`config.mk`:
```
export PLATFORM = asap7
export DESIGN_NAME = cordic_lin_mac_seq
export DESIGN_NICKNAME = d
export VERILOG_FILES = /design/src/rtl/cordic_pkg.sv /design/src/rtl/cordic_lin_mac_seq_add_sub.sv /design/src/rtl/cordic_lin_mac_seq.sv
export SDC_FILE = /design/constraint.sdc
export NUM_CORES = 1
export LEC_CHECK = 0
export BUFFER_PORTS_ARGS = -buffer_cell BUFx4_ASAP7_75t_R
export CAP_MARGIN = 5
export CORE_MARGIN = 2
export CORE_UTILIZATION = 50
export CORNER = BC
export DETAILED_ROUTE_END_ITERATION = 7
export PLACE_DENSITY_LB_ADDON = 0.3
export SYNTH_ARGS = -nofsm -noshare
export SYNTH_HDL_FRONTEND = slang
export SYNTH_HIERARCHICAL = 1
export SYNTH_MINIMUM_KEEP_SIZE = 0
export SYNTH_SLANG_ARGS = --single-unit
export TNS_END_PERCENT = 1
```
`constraint.sdc`:
```
# times in ps, capacitances in fF
create_clock -name clk -period 615 [get_ports clk]
set_input_delay 61.5 -clock clk [delete_from_list [all_inputs] [get_ports clk]]
set_output_delay 61.5 -clock clk [all_outputs]
set_load 0.5 [all_outputs]
```
`src/rtl/cordic_pkg.sv`:
```
// Shared types and constants for the linear-mode CORDIC multiply-accumulate.
// Holds the sequencer state encoding, default fixed-point constants and the counter-width helper.
package cordic_pkg;

   typedef enum logic [1:0] {
      IDLE  = 2'd0,
      Y_UPD = 2'd1,
      Z_UPD = 2'd2,
      DONE  = 2'd3
   } lin_mac_state_t;

   localparam int DEF_FRAC  = 13;
   localparam int DEF_ITERS = 14;

   // Never returns less than 1 so a single-iteration build still has a counter bit.
   function automatic int clog2(input int n);
      int w;
      w = 0;
      while ((1 << w) < n) w++;
      return (w < 1) ? 1 : w;
   endfunction

endpackage

```
`src/rtl/cordic_lin_mac_seq_add_sub.sv`:
```
// Shared adder/subtractor for the CORDIC sequencer: out = sel ? a - b : a + b.
// Wraps modulo 2^(WIDTH+1).
module add_sub #(
   parameter int WIDTH = 15
) (
   input  logic signed [WIDTH:0] a,
   input  logic signed [WIDTH:0] b,
   input  logic                  sel,
   output logic signed [WIDTH:0] out
);

   assign out = sel ? (a - b) : (a + b);

endmodule

```
`src/rtl/cordic_lin_mac_seq.sv`:
```
// Iterative linear-mode CORDIC MAC, y = acc + x*z, with one adder shared between
// the y-update and z-update phases of every iteration.
module cordic_lin_mac_seq
   import cordic_pkg::*;
#(
   parameter int WIDTH = 15,
   parameter int FRAC  = DEF_FRAC,
   parameter int ITERS = DEF_ITERS
) (
   input  logic                  clk,
   input  logic                  rst_n,
   input  logic                  in_valid,
   output logic                  in_ready,
   input  logic signed [WIDTH:0] x_in,
   input  logic signed [WIDTH:0] z_in,
   input  logic signed [WIDTH:0] acc_in,
   output logic                  out_valid,
   input  logic                  out_ready,
   output logic signed [WIDTH:0] y_out,
   output logic signed [WIDTH:0] z_res
);

   localparam int CW = clog2(ITERS);
   localparam logic [CW-1:0] LAST_ITER = CW'(ITERS - 1);
   localparam logic signed [WIDTH:0] ONE = {{WIDTH{1'b0}}, 1'b1};

   if (ITERS < 1 || ITERS > FRAC + 1) begin : g_bad_iters
      $error("cordic_lin_mac_seq: ITERS must lie in 1..FRAC+1");
   end

   lin_mac_state_t state_reg, state_next;

   logic signed [WIDTH:0] x_reg, y_reg, z_reg;
   logic signed [WIDTH:0] y_out_reg, z_res_reg;
   logic                  d_reg;
   logic [CW-1:0]         iter_reg;
   logic                  run_reg;
   logic                  last_iter;

   logic signed [WIDTH:0] add_a, add_b, add_out;
   logic                  add_sel;

   assign last_iter = (iter_reg == LAST_ITER);
   assign y_out     = y_out_reg;
   assign z_res     = z_res_reg;

   add_sub #(.WIDTH(WIDTH)) u_add_sub (
      .a   (add_a),
      .b   (add_b),
      .sel (add_sel),
      .out (add_out)
   );

   always_ff @(posedge clk or negedge rst_n) begin
      if (!rst_n) state_reg <= IDLE;
      else        state_reg <= state_next;
   end

   // Operand muxing: y phase adds/subtracts x*2^-i, z phase removes 2^-i from z.
   always_comb begin
      state_next = state_reg;
      in_ready   = 1'b0;
      out_valid  = 1'b0;
      add_a      = y_reg;
      add_b      = x_reg >>> iter_reg;
      add_sel    = z_reg[WIDTH];
      case (state_reg)
         IDLE: begin
            in_ready = run_reg;
            if (in_valid && run_reg) state_next = Y_UPD;
         end
         Y_UPD: state_next = Z_UPD;
         Z_UPD: begin
            add_a      = z_reg;
            add_b      = ONE << (FRAC - int'(iter_reg));
            add_sel    = ~d_reg;
            state_next = last_iter ? DONE : Y_UPD;
         end
         DONE: begin
            out_valid = 1'b1;
            if (out_ready) state_next = IDLE;
         end
         default: state_next = IDLE;
      endcase
   end

   // run_reg keeps in_ready low until the first clock after reset release.
   always_ff @(posedge clk or negedge rst_n) begin
      if (!rst_n) begin
         x_reg     <= '0;
         y_reg     <= '0;
         z_reg     <= '0;
         d_reg     <= 1'b0;
         iter_reg  <= '0;
         y_out_reg <= '0;
         z_res_reg <= '0;
         run_reg   <= 1'b0;
      end else begin
         run_reg <= 1'b1;
         case (state_reg)
            IDLE: begin
               if (in_valid && run_reg) begin
                  x_reg    <= x_in;
                  y_reg    <= acc_in;
                  z_reg    <= z_in;
                  iter_reg <= '0;
               end
            end
            Y_UPD: begin
               y_reg <= add_out;
               d_reg <= z_reg[WIDTH];
            end
            Z_UPD: begin
               z_reg <= add_out;
               if (last_iter) begin
                  y_out_reg <= y_reg;
                  z_res_reg <= add_out;
               end else begin
                  iter_reg <= iter_reg + CW'(1);
               end
            end
            default: ;
         endcase
      end
   end

endmodule

```
==> results of run 1 <==
-- stage by stage --
stage	area [um^2]	instances	setup slack, ps
after floorplan	103.4	853	137.2
after global placement	111.1	995	94.47
after detailed placement	111.1	995	89.78
after CTS	113.0	1010	84.65
after global routing	113.0	1010	64.97
final	113.0	1010	82.43
-- cells in the mapped netlist (2+ instances only) --
cell type,count,area (um^2)
NAND2x1,79,6.911
OR4x1,7,0.7144
XNOR2x1,6,1.050
BUFx2,32,2.333
AO32x1,5,0.5832
OR3x2,2,0.2041
AOI21x1,24,2.799
OA211x2,26,3.033
AO21x1,88,7.698
OA31x2,4,0.8748
BUFx12f,2,0.5249
OAI21x1,8,0.9331
OR2x2,2,0.1750
MAJx2,12,1.575
OR3x1,18,1.575
BUFx3,17,1.487
AO31x2,4,0.9331
NAND3x1,2,0.3208
DFFASRHQNx1,88,33.36
NOR2x1,32,2.799
AND4x1,2,0.2041
XOR2x2,13,2.085
AOI211x1,3,0.5249
XNOR2x2,23,3.689
AND3x1,58,5.074
AO221x1,5,0.7290
INVx1,59,2.581
NOR3x1,2,0.3208
AO22x1,2,0.2624
OA21x2,68,6.940
AND2x2,51,4.461
AND2x4,2,0.2916
BUFx6f,3,0.4374
AO21x2,3,0.3062
-- cell families after synthesis --
| logic type | synth area share |
|---|---|
| xor gates and xnor gates | 0.07028 |
| AOI/OAI and AO/OA | 0.2654 |
| buffers and inverters | 0.07570 |
| adders and majority gates | 0.01786 |
| DFF | 0.3350 |
| other | 0.0004392 |
| and+or+nand+nor | 0.2353 |
-- worst paths after layout --
kind | to | depth (start not counted)
worst max-delay path | z_reg[14] | 18
worst min-delay path | x_reg[10] | 2
worst max register to register | z_reg[14] | 18
worst min register to register | d_reg | 1
max in group asynchronous | iter_reg[3] | 1
min in group asynchronous | y_out[2] | 1
-- layout make-up --
type | instances | area [um^2] | share of cell area
multi-input cells | 561 | 58.64 | 0.5191
flip-flops and latches | 88 | 33.36 | 0.2953
repair buffers | 95 | 9.608 | 0.08505
tie cells | 89 | 3.893 | 0.03446
well taps | 102 | 2.974 | 0.02633
inverters | 60 | 2.639 | 0.02336
clock buffers | 10 | 1.152 | 0.01020
clock inverters | 5 | 0.6998 | 0.006195
-- metal layers --
layer / global-route usage / share of wire / vias to the layer above / routed length [um]
M7: 0 / 0 / - / 0
M4: 0.01851 / 0.092 / 62 / 192
M5: 0.01967 / 0.033 / 0 / 69
M3: 0.1566 / 0.49 / 422 / 1027
M6: 0 / 0 / 0 / 0
M2: 0.1779 / 0.38 / 4003 / 790
M1: - / - / 2790 / -
==> reports/metrics.csv, run 1 <==
metric;value;unit
cts-htree-levels;3;
cts_sinks;88;
die_w;18.11;um
required;652;ps
netlist_area;99.58;um^2
final-hold-violation-count;0;
crit_chain;INVx2 -> AND2x2 -> OA33x2 -> OA211x2 -> AOI21x1 -> AND2x2 -> XNOR2x2 -> FAx1 -> AOI22x1 -> OA31x2 -> OA211x2 -> NOR3x1 -> AO221x1 -> AO31x2 -> XOR2x1 -> AND3x1 -> AO21x1 -> OA21x2;
grt_pass1_wl;3295;um
cts.clk_slew.worst_paths;23;ps
io_buffers;85;
row_count;51;
overflow;0;
track_usage;0.07677;
cts_buffer_depth;2;
ant_nets;0;
dieArea;328.0;um^2
die-height;18.11;um
num_antenna_cells;0;
mostFrequentLayoutCell;BUFx4;
critical-path-max-stage-delay;86;ps
finalCritPeriodShare;0.8660;
tightest_slew;214.5;ps
fill_cells;1082;
gp_congestion;0.5676;
worstHoldStart;x_in[10];
coreArea;193.3;um^2
vias;7277;
worstPathArrival;570;ps
cts_made_buffers;9;
rsz0062_at_grt;false;
final_cell_mix;BUFx4 (94), TIEHIx1 (89), AO21x1 (88), DFFASRHQNx1 (88), NAND2x1 (79);
dr.pass1.iters;4;
first_global_vias;6468;
nets;957;
cp_slowest_cell;DFFASRHQNx1;
worstHoldPathType;input port to register;
ys_seq_elements;88;
hpwl;1555;um
critPathLaunchType;register;
crit_family;compound AO/OA/AOI/OAI gates;
ios;86;
ys_seq_area_frac;0.3350;
r2r_start;iter_reg[0];
syn2layout_area_growth;13.44;%
post_cts.repair.setup_buffers;0;
tritoncts;built;
path_buf_inv;1;
wl_per_cell;2.057;um
clk_latency;50;ps
setup_viol;0;
drc;0;
criticalPathCategory;register to register;
relSlewSlack;0.3296;
fin_setup_tns;0;ps
slew_viol_final;0;
holdWs;26.34;ps
cts_hold_buf;0;
drt-total-wl;2078;um
drt-initial-drc-count;253;
clock-root-buffer;BUFx4;
grt_max_degree;89;
synth-main-ff-cell;DFFASRHQNx1;
fmax;1.878;GHz
fin_skew;4.458;ps
yosysUniqueCellTypes;47;
cp-startpoint;iter_reg[0];
end_kind;register;
fin_util;0.5843;
min_period;532.6;ps
avgSynthCellArea;0.1302;um^2
vias_per_cell;7.205;
cts_resized;0;
start_util;0.5151;
layout-drive-gt1-share;0.3579;
syn_inst;765;
outcome;complete, no violations;
async_flop_share;1.000;
cap_violations;0;
ys_warn_count;33;
ff2ff_setup_slack;82;ps
crit_fanout;18;
Power of run 1 is left out: the tool's default activity adds up to more than one toggle a clock period on the data nets, which glitch-free logic cannot reach.
==> run 2, diff against run 1 <==
Settings changed: CORE_ASPECT_RATIO set to 0.9.
==> run 2 against run 1 <==
Compared with the run above:
- first-iteration DRC count shrank 11%
- via count increased by 2.3%
- die area hardly changed
- largest cell class unchanged
- critical path type unchanged
- sequential cell count did not move
- worst hold slack about the same
- design area is 0.13% lower
- utilization grew 0.40 points
==> reports/metrics.csv, run 2 (synthesis results as in run 1) <==
metric;value;unit;change
wl_per_cell;2.135;um;+3.8%
dr.pass1.iters;4;;unchanged
drc;0;;unchanged
cts_resized;0;;unchanged
grt_max_degree;89;;unchanged
criticalPathCategory;register to register;;
die-height;17.39;um;-4.0%
dieArea;328.2;um^2;about the same
outcome;complete, no violations;;
crit_family;compound AO/OA/AOI/OAI gates;;
crit_chain;BUFx3 -> NAND2x1 -> OA21x2 -> OAI22x1 -> OR3x1 -> AOI21x1 -> AND2x2 -> XNOR2x2 -> FAx1 -> AOI22x1 -> OA31x2 -> OA211x2 -> NOR3x1 -> AO221x1 -> AO31x2 -> XOR2x1 -> AND3x1 -> AO21x1 -> OA21x2;;
slew_viol_final;0;;unchanged
post_cts.repair.setup_buffers;0;;unchanged
clock-root-buffer;BUFx4;;
num_antenna_cells;0;;unchanged
hpwl;1593;um;+2.4%
row_count;48;;-5.9%
coreArea;191.8;um^2;-0.81%
nets;957;;unchanged
vias;7448;;+2.3%
worstHoldPathType;input port to register;;
fmax;1.913;GHz;+1.9%
min_to;x_reg[12];;
relSlewSlack;0.2897;;-0.03991
rsz0062_at_grt;false;;
final_cells;1005;;-0.50%
worstPathArrival;560;ps;-10 ps
cts_made_buffers;9;;unchanged
cts_sinks;88;;unchanged
fin_skew;4.213;ps;-0.2448 ps
ant_nets;0;;unchanged
crit_path_frequent_cell;OA21x2;;
track_usage;0.07848;;+0.001716
required;652;ps;about the same
tightest_slew;227.3;ps;+12.77 ps
mostFrequentLayoutCell;BUFx4;;
finalCritPeriodShare;0.8499;;-0.01605
hold_depth;2;;unchanged
final_cell_mix;BUFx4 (94), TIEHIx1 (89), AO21x1 (88), DFFASRHQNx1 (88), NAND2x1 (79);;
cts_hold_buf;0;;unchanged
first_global_vias;6601;;+2.1%
end_kind;register;;
vias_per_cell;7.411;;+2.9%
critical-path-max-stage-delay;85;ps;about the same
final-hold-violation-count;0;;unchanged
gp_congestion;0.5741;;+1.1%
fill_cells;1034;;-4.4%
fin_util;0.5884;;+0.004038
cap_violations;0;;unchanged
start_util;0.5193;;+0.004231
clk_latency;51;ps;about the same
crit_fanout;17;;-1
drt-total-wl;2146;um;+3.3%
place_inst;989;;-0.60%
io_buffers;85;;unchanged
ff2ff_setup_slack;92;ps;+10 ps
ios;86;;unchanged
reg2reg_to;z_reg[14];;
r2r_cells;19;;+1
cts-htree-levels;3;;unchanged
cts.clk_slew.worst_paths;23;ps;about the same
layout-drive-gt1-share;0.3586;;+0.0007063
fin_setup_tns;0;ps;unchanged
drt-initial-drc-count;225;;-11%
tritoncts;built;;
overflow;0;;unchanged
syn2layout_area_growth;13.29;%;
min_period;522.7;ps;-9.873 ps
worstHoldStart;x_in[12];;
r2r_start;iter_reg[1];;
path_buf_inv;1;;unchanged
setup_viol;0;;unchanged
die_w;18.88;um;+4.2%
critPathLaunchType;register;;
cts_buffer_depth;2;;unchanged
cp_slowest_cell;DFFASRHQNx1;;
grt_pass1_wl;3416;um;+3.7%
-- run 2: cell types whose count changed in the layout (fill, tap and decap cells not counted) --
cell / previous run / this run
INVx5: 1 / 3
CKINVDCx5p33: 0 / 1
INVx4: 2 / 1
CKINVDCx6p67: 1 / 0
BUFx3: 9 / 10
BUFx6f: 1 / 0
-- run 2: cell type report --
cell class | instances | area (um^2) | share of cell area
Clock inverter | 6 | 0.7873 | 0.006979
Clock buffer | 10 | 1.152 | 0.01021
Inverter | 60 | 2.639 | 0.02339
Multi-Input combinational cell | 561 | 58.64 | 0.5198
Tie cell | 89 | 3.893 | 0.03451
Tap cell | 96 | 2.799 | 0.02481
Sequential cell | 88 | 33.36 | 0.2957
Timing Repair Buffer | 95 | 9.550 | 0.08465
-- run 2: worst max-delay path by stage --
stage / from / end / depth (start not counted)
final: iter_reg[1] / z_reg[14] / 19
after global routing: iter_reg[1] / y_reg[14] / 19
after CTS: iter_reg[1] / z_reg[14] / 19
after detailed placement: iter_reg[1] / z_reg[14] / 19
after global placement: iter_reg[0] / z_reg[14] / 19
after floorplan: state_reg[1] / z_reg[14] / 23
-- run 2: per-stage QoR --
step           instance area [um^2]  hold slack [ps]  setup slack (ps)
4_1_cts                       112.8            24.57             96.51
5_1_grt                       112.8            22.83             75.73
6_report                      112.8            26.35             92.30
3_5_place_dp                  110.9            40.26             100.4
3_3_place_gp                  110.9            38.77             106.3
2_1_floorplan                 103.4            37.78             137.2
-- run 2: routing by layer --
layer	wire, um	track usage
M3	1022	0.1533
M5	75	0.02045
M7	0	0
M2	842	0.1854
M4	205	0.02272
M6	0	0
Power of run 2 is left out for the same reason.
==> run 3, diff against run 2 <==
Clock period 615 ps to 445 ps, I/O delays scaled along.
==> run 3 against run 2 <==
Compared with the run above:
- the run now ends with setup timing unresolved
- via count rose by 3.5%
- sequential share of layout area fell by 1.9 points
- die area did not move
- cell count rose by 7.3%
- utilization rose by 4.0 points
- design area rose by 6.8%
==> reports/metrics.csv, run 3 (synthesis results as in run 1) <==
metric;value;unit;change
outcome;finished with violations;;
failed_checks;setup timing;;
place_inst;1050;;+6.2%
dieArea;328.2;um^2;unchanged
cts-htree-levels;3;;unchanged
relSlewSlack;0.1560;;-0.1337
num_antenna_cells;0;;unchanged
min_period;456.3;ps;-66.44 ps
top_layer;M5;;
drt-total-wl;2211;um;+3.0%
setup_viol;13;;+13
critPathLaunchType;register;;
die_w;18.88;um;unchanged
drt-m2-wl;843;um;+0.12%
final-hold-violation-count;0;;unchanged
setup_ws;-11.25;ps;-103.6 ps
cts_made_buffers;9;;unchanged
tightest_slew;270.1;ps;+42.79 ps
drt-initial-drc-count;233;;+3.6%
track_usage;0.08037;;+0.001889
final_cells;1078;;+7.3%
rsz0062_at_grt;true;;
cts_buffer_depth;2;;unchanged
mostFrequentLayoutCell;BUFx4;;
worstPathArrival;492;ps;-68 ps
worstHoldPathType;input port to async pin;;
nets;1030;;+7.6%
dr.pass1.iters;4;;unchanged
coreArea;191.8;um^2;unchanged
required;480;ps;-172 ps
grt_pass1_wl;3495;um;+2.3%
finalCritPeriodShare;1.025;;+0.1754
start_util;0.5193;;unchanged
vias;7709;;+3.5%
cts_sinks;88;;unchanged
first_global_vias;6910;;+4.7%
end_kind;register;;
ios;86;;unchanged
clock-root-buffer;BUFx4;;
dr_wl_m3;1017;um;-0.49%
clk_latency;51;ps;about the same
fin_skew;5.260;ps;+1.047 ps
cap_violations;0;;unchanged
hpwl;1656;um;+3.9%
gp_congestion;0.6091;;+6.1%
io_buffers;85;;unchanged
fill_cells;1012;;-2.1%
fmax;2.192;GHz;+15%
crit_fanout;4;;-13
route.m4.wl;261;um;+27%
slew_viol_final;0;;unchanged
ant_nets;0;;unchanged
vias_per_cell;7.151;;-3.5%
overflow;0;;unchanged
die-height;17.39;um;unchanged
grt_max_degree;89;;unchanged
pre_cts_ws;-4.839;ps;-105.3 ps
wl_per_cell;2.051;um;-3.9%
drc;0;;unchanged
fin_setup_tns;-84.31;ps;-84.31 ps
cts.clk_slew.worst_paths;23;ps;about the same
row_count;48;;unchanged
criticalPathCategory;register to register;;
final_cell_mix;BUFx4 (94), TIEHIx1 (89), AO21x1 (88), DFFASRHQNx1 (88), NAND2x1 (74);;
tritoncts;built;;
syn2layout_area_growth;21.05;%;
layout-drive-gt1-share;0.4145;;+0.05582
run 3: cell count changes in the layout (fill, tap and decap cells not counted), sizes merged:
cell     previous run  this run
BUF               105       180
CKINVDC             1         0
INV                65        64
run 3: final timing paths:
| path | to | startpoint | slack, ps | cells after the start |
|---|---|---|---|---|
| worst max-delay path | y_reg[10] | iter_reg[1] | -11 | 19 |
| worst min-delay path | x_reg[11] | rst_n | 6 | 1 |
| worst max register to register | y_reg[10] | iter_reg[1] | -11 | 19 |
| worst min register to register | d_reg | d_reg | 40 | 1 |
| max in group asynchronous | z_reg[13] | rst_n | 354 | 1 |
| min in group clk | x_reg[12] | x_in[12] | 9 | 2 |
run 3: repair_timing:
action | CTS | global route
hold buffers | 0 | 0
setup buffers | 10 | 0
pin swaps | 20 | 3
gates resized for setup | 20 | 1
setup endpoints to repair | 15 | 25
cloned | 2 | 0
run 3: per-stage QoR:
stage	hold slack, ps	utilization	area [um^2]
5_1_grt	6.088	0.6287	120.5
4_1_cts	7.418	0.6283	120.5
3_5_place_dp	39.42	0.6090	116.8
3_3_place_gp	38.96	0.6090	116.8
2_1_floorplan	27.60	-	104.2
6_report	5.933	0.6287	120.5
run 3: worst max-delay path: stages (launching register included):
cell	delay [ps]
DFFASRHQNx1	48
BUFx10	20
BUFx6f	13
NAND2x2	6
OA211x2	29
OR3x1	21
OA211x2	27
AO221x1	27
OR4x1	30
OR4x1	32
NAND2x1	17
XNOR2x2	28
AND2x2	16
AND2x2	13
AO221x1	26
BUFx3	16
XNOR2x2	23
AND3x1	18
AO21x1	12
OA21x2	15
run 3: layer usage:
layer  track usage  vias to the layer above
M1               -                     2936
M2          0.1948                     4149
M3          0.1516                      550
M4         0.02296                       74
M5         0.02290                        0
M6               0                        0
M7               0                        -
run 3: cell type report:
class / count / area [um^2] / area share
Inverter: 60 / 2.741 / 0.02274
Multi-Input combinational cell: 561 / 59.05 / 0.4898
Clock inverter: 4 / 0.3937 / 0.003266
Timing Repair Buffer: 168 / 16.75 / 0.1390
Tie cell: 89 / 3.893 / 0.03229
Clock buffer: 12 / 1.560 / 0.01294
Tap cell: 96 / 2.799 / 0.02322
Sequential cell: 88 / 33.36 / 0.2767
Power of run 3 is left out for the same reason.
